`src/rtl/rc4_pkg.sv`:
```
// rc4_pkg: shared state encoding, default key/message sizes and the verdict timeout limit
package rc4_pkg;

    typedef enum logic [3:0] {
        IDLE,
        LOAD_KEY,
        WAIT_BYTE,
        CHECK,
        WAIT_VERDICT,
        NEXT_BYTE,
        NEXT_KEY,
        FOUND,
        FAIL
    } state_t;

    localparam int          DEF_KEY_WIDTH = 24;
    localparam logic [23:0] DEF_KEY_MAX   = 24'h3FFFFF;
    localparam int          DEF_MSG_LEN   = 32;
    localparam logic [3:0]  TIMEOUT_LIMIT = 4'd15;

endpackage

```
`src/rtl/key_counter.sv`:
```
// key_counter: loadable key incrementer with a last-key compare flag
module key_counter
    import rc4_pkg::*;
#(
    parameter int                   KEY_WIDTH = DEF_KEY_WIDTH,
    parameter logic [KEY_WIDTH-1:0] KEY_START = '0,
    parameter logic [KEY_WIDTH-1:0] KEY_MAX   = KEY_WIDTH'(DEF_KEY_MAX)
) (
    input  logic                 clk,
    input  logic                 reset_n,
    input  logic                 load,
    input  logic                 inc,
    output logic [KEY_WIDTH-1:0] key,
    output logic                 at_max
);

    // load restarts the sweep; inc is only requested below KEY_MAX so the key never wraps
    always_ff @(posedge clk or negedge reset_n) begin
        if (!reset_n)
            key <= KEY_START;
        else if (load)
            key <= KEY_START;
        else if (inc)
            key <= key + 1'b1;
    end

    assign at_max = key == KEY_MAX;

endmodule

```
`src/rtl/key_search_ctrl.sv`:
```
// key_search_ctrl: brute-force RC4 key sequencer; optional verdict timeout under KEY_SEARCH_TIMEOUT_EN
module key_search_ctrl
    import rc4_pkg::*;
#(
    parameter int                   KEY_WIDTH = DEF_KEY_WIDTH,
    parameter logic [KEY_WIDTH-1:0] KEY_START = '0,
    parameter logic [KEY_WIDTH-1:0] KEY_MAX   = KEY_WIDTH'(DEF_KEY_MAX),
    parameter int                   MSG_LEN   = DEF_MSG_LEN,
    parameter int                   IDX_WIDTH = 5
) (
    input  logic                 clk,
    input  logic                 reset_n,
    input  logic                 go,
    input  logic                 core_byte_ready,
    input  logic                 byte_valid,
    input  logic                 new_key,
    output logic                 core_restart,
    output logic                 byte_resume,
    output logic                 check_start,
    output logic [KEY_WIDTH-1:0] secret_key,
    output logic [IDX_WIDTH-1:0] byte_idx,
    output logic                 busy,
    output logic                 found,
    output logic                 failed
`ifdef KEY_SEARCH_TIMEOUT_EN
    ,
    output logic                 timeout_err
`endif
);

    state_t state;
    logic   idle_like;
    logic   last_byte;
    logic   at_max;
    logic   start;
    logic   timed_out;
    logic   reject;

    assign idle_like = state == IDLE || state == FOUND || state == FAIL;
    assign last_byte = byte_idx == IDX_WIDTH'(MSG_LEN - 1);
    assign start     = idle_like && go;
    assign reject    = state == WAIT_VERDICT && (new_key || timed_out);

    assign core_restart = state == LOAD_KEY;
    assign check_start  = state == CHECK;
    assign byte_resume  = state == NEXT_BYTE && !last_byte;
    assign busy         = !idle_like;

    key_counter #(
        .KEY_WIDTH(KEY_WIDTH),
        .KEY_START(KEY_START),
        .KEY_MAX  (KEY_MAX)
    ) u_key_counter (
        .clk    (clk),
        .reset_n(reset_n),
        .load   (start),
        .inc    (state == NEXT_KEY && !at_max),
        .key    (secret_key),
        .at_max (at_max)
    );

`ifdef KEY_SEARCH_TIMEOUT_EN
    logic [3:0] wait_cnt;

    assign timed_out = !new_key && !byte_valid && wait_cnt == TIMEOUT_LIMIT - 4'd1;

    // count silent verdict cycles; the 15th silent cycle forces a reject and latches the error
    always_ff @(posedge clk or negedge reset_n) begin
        if (!reset_n) begin
            wait_cnt    <= '0;
            timeout_err <= 1'b0;
        end else begin
            wait_cnt <= state == WAIT_VERDICT ? wait_cnt + 4'd1 : 4'd0;
            if (start)
                timeout_err <= 1'b0;
            else if (reject && timed_out)
                timeout_err <= 1'b1;
        end
    end
`else
    assign timed_out = 1'b0;
`endif

    // search sequencer: restart core per key, walk bytes until all pass or the key space runs out
    always_ff @(posedge clk or negedge reset_n) begin
        if (!reset_n) begin
            state    <= IDLE;
            byte_idx <= '0;
            found    <= 1'b0;
            failed   <= 1'b0;
        end else begin
            case (state)
                IDLE, FOUND, FAIL:
                    if (go) begin
                        state    <= LOAD_KEY;
                        byte_idx <= '0;
                        found    <= 1'b0;
                        failed   <= 1'b0;
                    end
                LOAD_KEY:  state <= WAIT_BYTE;
                WAIT_BYTE: if (core_byte_ready) state <= CHECK;
                CHECK:     state <= WAIT_VERDICT;
                WAIT_VERDICT:
                    if (reject)
                        state <= NEXT_KEY;
                    else if (byte_valid)
                        state <= NEXT_BYTE;
                NEXT_BYTE:
                    if (last_byte) begin
                        found <= 1'b1;
                        state <= FOUND;
                    end else begin
                        byte_idx <= byte_idx + 1'b1;
                        state    <= WAIT_BYTE;
                    end
                NEXT_KEY:
                    if (at_max) begin
                        failed <= 1'b1;
                        state  <= FAIL;
                    end else begin
                        byte_idx <= '0;
                        state    <= LOAD_KEY;
                    end
                default: state <= IDLE;
            endcase
        end
    end

endmodule

```
`config.mk`:
```
export PLATFORM = asap7
export DESIGN_NAME = key_search_ctrl
export DESIGN_NICKNAME = d
export VERILOG_FILES = /design/src/rtl/rc4_pkg.sv /design/src/rtl/key_counter.sv /design/src/rtl/key_search_ctrl.sv
export SDC_FILE = /design/constraint.sdc
export NUM_CORES = 1
export LEC_CHECK = 0
export ABC_AREA = 0
export BUFFER_PORTS_ARGS = -buffer_cell BUFx2_ASAP7_75t_R
export CAP_MARGIN = 20
export CORE_UTILIZATION = 50
export CORNER = TC
export CTS_CLUSTER_SIZE = 14
export DETAILED_ROUTE_END_ITERATION = 10
export PLACE_DENSITY = 0.73
export SLEW_MARGIN = 25
export SYNTH_ARGS = -nofsm -noshare
export SYNTH_HDL_FRONTEND = slang
export SYNTH_HIERARCHICAL = 1
export SYNTH_MINIMUM_KEEP_SIZE = 0
export SYNTH_SLANG_ARGS = --single-unit
export TNS_END_PERCENT = 100
```
`constraint.sdc`:
```
# times in ps, capacitances in fF
create_clock -name clk -period 1079 [get_ports clk]
set_clock_uncertainty 5 [all_clocks]
set_input_delay 107.9 -clock clk [delete_from_list [all_inputs] [get_ports clk]]
set_output_delay 107.9 -clock clk [all_outputs]
set_load 1 [all_outputs]
```
==> results of run 1 <==
-- Yosys cell counts, types with 2 or more instances --
cell,instances
NAND2x1,10
AOI22x1,2
BUFx6f,4
INVx1,43
TIEHIx1,2
OR5x1,6
NAND3x1,3
AND2x2,6
AND4x2,2
AND5x1,2
AND3x1,16
AOI21x1,7
XNOR2x2,2
BUFx2,5
OA211x2,6
NOR2x1,7
OR3x1,31
DFFASRHQNx1,35
OR2x2,6
AO21x1,4
OR4x1,11
OAI21x1,17
-- metrics by stage --
stage | instance area [um^2] | setup WS, ps
6_report | 37.8 | 591
5_1_grt | 37.8 | 576
4_1_cts | 37.8 | 595
3_5_place_dp | 36.9 | 600
3_3_place_gp | 36.9 | 607
2_1_floorplan | 33.5 | 636
-- logic make-up after synthesis --
group                     after synthesis  share of synthesized area (%)
xor gates and xnor gates                3                           1.55
and+or+nand+nor                       104                           31.1
DFF                                    35                           41.4
buffers and inverters                  55                           9.74
other                                   2                          0.273
AOI/OAI and AO/OA                      42                           15.9
-- sequential cells by signal, summed over array words and instances, names as in the netlist --
signal	count
u_key_counter/key	24
state	4
found	1
byte_idx	5
failed	1
-- per-layer routing --
| layer | track usage (%) | share of wire (%) | vias to the layer above |
|---|---|---|---|
| M1 | - | - | 928 |
| M2 | 16.7 | 37 | 1346 |
| M3 | 14.8 | 49 | 154 |
| M4 | 3.33 | 11 | 25 |
| M5 | 2.49 | 3.3 | 0 |
| M6 | 0 | 0 | 0 |
| M7 | 0 | 0 | - |
-- critical path, stage by stage (launching register included) --
cell and delay (ps):
DFFASRHQNx1 80, OR4x1 76, OR3x1 57, INVx1 14, AND5x1 47, OR5x1 30
INVx1 17, INVx1 48, OR5x1 45, OR3x1 20, AND3x1 24
-- cell type report --
cell class | count | area (um^2)
Tap cell | 58 | 1.69
Tie cell | 35 | 1.53
Multi-Input combinational cell | 149 | 15.6
Timing Repair Buffer | 40 | 2.92
Fill cell | 369 | 24.4
Inverter | 44 | 1.97
Sequential cell | 35 | 13.3
Clock inverter | 1 | 0.0729
Clock buffer | 7 | 0.744
-- how the worst max path moves through the flow --
stage | from | end | slack (ps) | cells past startpoint
5_1_grt | u_key_counter/key[1] | u_key_counter/key[23] | 576 | 10
2_1_floorplan | u_key_counter/key[11] | u_key_counter/key[16] | 636 | 12
3_5_place_dp | u_key_counter/key[1] | u_key_counter/key[16] | 600 | 10
3_3_place_gp | u_key_counter/key[1] | u_key_counter/key[23] | 607 | 10
6_report | u_key_counter/key[1] | u_key_counter/key[23] | 591 | 10
4_1_cts | u_key_counter/key[1] | u_key_counter/key[23] | 595 | 10
-- cells in the final DEF, fill, tap and decap left out --
cell type | synthesis | final
OR2x2 | 6 | 6
INVx3 | 0 | 1
OR4x2 | 1 | 1
OA22x2 | 1 | 1
AND2x2 | 6 | 6
AND4x2 | 2 | 2
NAND3x1 | 3 | 3
AND3x1 | 16 | 16
AO21x2 | 1 | 1
INVx1 | 43 | 43
OAI21x1 | 17 | 17
NOR3x1 | 1 | 1
OA211x2 | 6 | 6
AO32x1 | 1 | 1
AOI21x1 | 7 | 7
DFFASRHQNx1 | 35 | 35
XNOR2x1 | 1 | 1
BUFx2 | 5 | 45
OR2x6 | 1 | 1
OR4x1 | 11 | 11
OA31x2 | 1 | 1
TIEHIx1 | 2 | 35
AND4x1 | 1 | 1
XNOR2x2 | 2 | 2
AOI22x1 | 2 | 2
OR3x1 | 31 | 31
NOR2x1 | 7 | 7
BUFx10 | 0 | 1
AO31x2 | 1 | 1
AO21x1 | 4 | 4
AND5x1 | 2 | 2
OR5x1 | 6 | 6
INVx4 | 1 | 1
BUFx8 | 0 | 1
OAI22x1 | 1 | 1
NAND2x1 | 10 | 10
-- power by group through the flow --
stage / clock, mW / combinational [mW] / sequential (mW)
2_1_floorplan: 0 / 0.0494 / 0.0390
3_3_place_gp: 0 / 0.0508 / 0.0442
3_5_place_dp: 0 / 0.0509 / 0.0443
4_1_cts: 0.0257 / 0.0510 / 0.0434
5_1_grt: 0.0267 / 0.0535 / 0.0441
6_report: 0.0254 / 0.0510 / 0.0435
==> out/metrics.yaml, run 1 <==
status: "completed"
rr_endpoint: "u_key_counter/key[23]"
die_x_um: 10.0
yosysTopAreaCellShare_pct: 41.4
period_share_pct: 45.2
io_pins: 41
internal-power_uw: 67.9
hold_buffers: 0
hold_ws_ps: 49.6
criticalPathCategory: "reg2reg"
final-instance-count-excl-fill: 369
hp-start: "failed"
p_seq_share_pct: 36.3
fin_setup_tns_ps: 0
period_needed_ps: 488
grt_pass1_vias: 2174
firstDrtPassIters: 4
yosysTopAreaCell: "DFFASRHQNx1"
area_growth_pct: 17.8
fmax_ghz: 2.05
timing.hold.worst_endpoint: "failed"
nets: 316
vias_per_cell: 6.65
drc: 0
powerDensity_nw_per_um2: 3170
drive_above_1_share_pct: 24.8
clock_sinks: 35
netlist_area_um2: 32.0
hold_viol_final: 0
cts_tree: "built"
drt-total-wl_um: 609
cts_made_buffers: 5
combPwrFrac_pct: 42.6
synth_cell_types: 36
worstPathArrival_ps: 517
antennaDiodeCount: 0
start_util_pct: 51.6
m2Wirelength_um: 224
path_max_fanout: 12
ys.flop_type: "DFFASRHQNx1"
rows: 29
cp.required_ps: 1108
finalSetupViolations: 0
power.total_uw: 120
syn_inst: 241
ys_seq_elements: 35
p_leak_nw: 27.1
cts_resized: 0
cts.clk_slew.worst_paths_ps: 34
io_buffers: 40
clk_path_buf_depth: 2
max-vdd-ir-drop_uv: 803
syn_avg_cell_area_um2: 0.133
place_congestion: 0.525
reg2regPathDepth: 10
ant_nets: 0
fin_util_pct: 60.8
drt_iter0_markers: 58
cts_setup_buffers: 0
die_area_um2: 100
min_path_type: "reg2reg"
grt_pass1_wl_um: 983
post_drt_wl_per_cell_um: 1.65
power_switching_uw: 51.8
post-dp-hpwl_um: 451
die_h_um: 10.0
cp-end-kind: "register"
synth_seq_area_share_pct: 41.4
reg2reg_slack_ps: 591
insertion_delay_ps: 54
synth_warnings: 33
track_usage_pct: 7.63
maxSlewHeadroom_pct: 51.6
slew_violations: 0
root_buffer: "BUFx2"
tightest_slew_ps: 155
p_sw_share_pct: 43.3
vias: 2453
wl_m4_um: 69
rsz0062_at_grt: "no"
min_path_cells: 1
cts_max_level: 2
dp_cells: 361
startpoint_type: "register"
r2r_start: "u_key_counter/key[1]"
clkPwrFrac_pct: 21.2
grt_max_degree: 36
m3WireLength_um: 296
synthArstFlopShare_pct: 100
synth_area_leaders: "DFFASRHQNx1 (41%), OR3x1 (8.5%), OAI21x1 (6.2%), INVx1 (5.9%), AND3x1 (4.4%)"
grt_overflow_total: 0
drv_cap: 0
core_area_um2: 62.2
No activity file was read; power rests on OpenSTA's default activity.
==> inputs of run 2 (changes only) <==
--- a/config.mk
+++ b/config.mk
@@ -5,14 +5,14 @@
 export SDC_FILE = /design/constraint.sdc
 export NUM_CORES = 1
 export LEC_CHECK = 0
-export ABC_AREA = 0
+export ABC_AREA = 1
 export BUFFER_PORTS_ARGS = -buffer_cell BUFx2_ASAP7_75t_R
 export CAP_MARGIN = 20
 export CORE_UTILIZATION = 50
 export CORNER = TC
 export CTS_CLUSTER_SIZE = 14
 export DETAILED_ROUTE_END_ITERATION = 10
-export PLACE_DENSITY = 0.73
+export PLACE_DENSITY = 0.72
 export SLEW_MARGIN = 25
 export SYNTH_ARGS = -nofsm -noshare
 export SYNTH_HDL_FRONTEND = slang
==> constraint.sdc (replaced) <==
# times in ps, capacitances in fF
create_clock -name clk -period 450 [get_ports clk]
set_clock_uncertainty 5 [all_clocks]
set_input_delay 45 -clock clk [delete_from_list [all_inputs] [get_ports clk]]
set_output_delay 45 -clock clk [all_outputs]
set_load 1 [all_outputs]
==> out/metrics.yaml, run 2 <==
track_usage_pct: 7.58  # -0.050 points
clk_path_buf_depth: 2  # unchanged
place_congestion: 0.508  # -3.4%
cts_made_buffers: 5  # unchanged
ys_seq_elements: 35  # unchanged
top_register: "u_key_counter/key"
rsz0062_at_grt: "no"
rr_endpoint: "u_key_counter/key[23]"
grt_pass1_wl_um: 1190  # +21%
reg2regPathDepth: 13  # +3
synth_compound_area_share_pct: 14.3  # -1.6 points
syn_avg_cell_area_um2: 0.130  # -2.2%
cp.required_ps: 480  # -628 ps
drive_above_1_share_pct: 30.9  # +6.2 points
ant_nets: 0  # unchanged
fin_util_pct: 60.6  # -0.19 points
synth_cell_types: 30  # -17%
root_buffer: "BUFx2"
reg_top3: "u_key_counter/key (24), byte_idx (5), state (4)"
status: "completed"
cts_max_level: 2  # unchanged
cts.clk_slew.worst_paths_ps: 37  # +3 ps
die_h_um: 10.9  # +8.6%
slew_violations: 0  # unchanged
criticalPathCategory: "reg2reg"
area_growth_pct: 17.3
synth_area_leaders: "DFFASRHQNx1 (34%), NOR2x1 (9.1%), NAND2x1 (8.7%), OAI21x1 (7.7%), NOR2x2 (5.2%)"
fmax_ghz: 2.40  # +17%
r2r_start: "u_key_counter/key[5]"
io_pins: 41  # unchanged
maxSlewHeadroom_pct: 50.0  # -1.6 points
period_share_pct: 92.6  # +47 points
clock_sinks: 35  # unchanged
cp.depth: 13  # +3
final_cell_mix: "BUFx2 (45), INVx1 (41), NOR2x1 (41), NAND2x1 (39)"
min_path_type: "in2async"
crit_path_start: "u_key_counter/key[5]"
grt_pass1_vias: 2606  # +20%
synth_comb_area_leader: "simple AND/OR/NAND/NOR gates"
max-vdd-ir-drop_uv: 2080  # +160%
drc: 0  # unchanged
m2Wirelength_um: 281  # +25%
grt_max_degree: 36  # unchanged
path_max_fanout: 7  # -5
antennaDiodeCount: 0  # unchanged
ys.flop_type: "DFFASRHQNx1"
tightest_slew_ps: 160  # +5.15 ps
netlist_area_um2: 39.3  # +23%
drt-total-wl_um: 699  # +15%
layout_commonest_cell: "BUFx2"
path_cells: "NOR2x1 -> NAND2x2 -> NOR3x2 -> AND3x1 -> INVx1 -> NAND3x1 -> INVx1 -> BUFx3 -> NAND2x1 -> NOR2x2 -> NAND3x1 -> NOR3x1 -> NOR2x1"
post-dp-hpwl_um: 562  # +25%
firstDrtPassIters: 2  # -2
synthTopCellsByCount: "INVx1 (41), NOR2x1 (41), NAND2x1 (39), DFFASRHQNx1 (35), OAI21x1 (26)"
worstPathArrival_ps: 447  # -70 ps
die_area_um2: 118  # +18%
synthAdderAreaFrac_pct: 0  # unchanged
grt_overflow_total: 0  # unchanged
synth_xor_area_share_pct: 0  # -1.5 points
synthSimpleGateAreaFrac_pct: 43.4  # +12 points
hold_viol_final: 0  # unchanged
drt_iter0_markers: 35  # -40%
syn_inst: 302  # +25%
synth_seq_area_share_pct: 33.8  # -7.6 points
dp_slack_ps: 41.7  # -558 ps
powerDensity_nw_per_um2: 6260  # +97%
drv_cap: 0  # unchanged
setup_ws_ps: 33.1  # -558 ps
startpoint_type: "register"
m3WireLength_um: 361  # +22%
cts_setup_buffers: 0  # unchanged
wl_m4_um: 40  # -42%
cts_tree: "built"
rows: 32  # +10%
die_x_um: 10.9  # +8.6%
start_util_pct: 51.6  # +0.090 points
post_drt_wl_per_cell_um: 1.56  # -5.7%
p_leak_nw: 33.1  # +22%
core_area_um2: 76.0  # +22%
yosysTopAreaCell: "DFFASRHQNx1"
insertion_delay_ps: 54  # about the same
fin_setup_tns_ps: 0  # unchanged
synthArstFlopShare_pct: 100  # unchanged
vias: 2660  # +8.4%
vias_per_cell: 5.92  # -11%
crit_family: "simple AND/OR/NAND/NOR gates"
synth_warnings: 33  # unchanged
cp-end-kind: "register"
cts_resized: 0  # unchanged
reg2reg_slack_ps: 33  # -558 ps
max_stage_delay_ps: 82  # +2 ps
cp_slowest_cell: "DFFASRHQNx1"
hold_buffers: 0  # unchanged
yosysTopAreaCellShare_pct: 33.8  # -7.6 points
largest_reg_flops: 24  # unchanged
cp-endpoint: "u_key_counter/key[23]"
io_buffers: 40  # unchanged
power.total_uw: 288  # +140%
fillers: 439  # +19%
finalSetupViolations: 0  # unchanged
nets: 390  # +23%
period_needed_ps: 417  # -71.1 ps
hold_ws_ps: 10.8  # -38.8 ps
worst-path-buf-inv: 3  # unchanged
## run 2: cell count changes after synthesis, sizes merged, moves of 9 or more
cell,delta
INV,+12
NAND2,+39
NAND3,+9
NOR2,+48
NOR3,+9
OAI21,+9
OR3,-28
OR4,-10
## run 2: cell type report
cell class | instances | area [um^2] | share of cell area (%)
multi-input cells | 205 | 22.7 | 49.2
flip-flops and latches | 35 | 13.3 | 28.8
repair buffers | 46 | 3.44 | 7.47
inverters | 56 | 2.70 | 5.86
well taps | 64 | 1.87 | 4.05
tie cells | 35 | 1.53 | 3.32
clock buffers | 5 | 0.365 | 0.791
clock inverters | 3 | 0.233 | 0.506
## run 2: cell families after synthesis
family                 after synthesis
DFF                                 35
buffers and inverters               60
other                                2
AOI/OAI and AO/OA                   50
and+or+nand+nor                    155
## run 2: where the power goes
group / internal [mW] / total (mW) / switching, mW
clock: 0.0143 / 0.0487 / 0.0344
sequential: 0.0685 / 0.0885 / 0.0199
combinational: 0.0544 / 0.151 / 0.0964
## run 2: worst min path at each step
stage | to | slack [ps]
2_1_floorplan | byte_idx[0] | 19
3_3_place_gp | failed | 53
3_5_place_dp | failed | 55
4_1_cts | found | 9
5_1_grt | found | 8
6_report | u_key_counter/key[21] | 11
## run 2: per-stage QoR
stage / area, um^2 / std cells
6_report: 46.1 / 449
5_1_grt: 46.1 / 449
4_1_cts: 46.1 / 449
3_5_place_dp: 45.5 / 441
3_3_place_gp: 45.5 / 441
2_1_floorplan: 40.7 / 335
## run 2: routing by layer
layer	global-route usage [%]	share of wire (%)
M3	15.8	52
M7	0	0
M5	1.60	2.1
M4	2.27	5.7
M2	17.1	40
M6	0	0
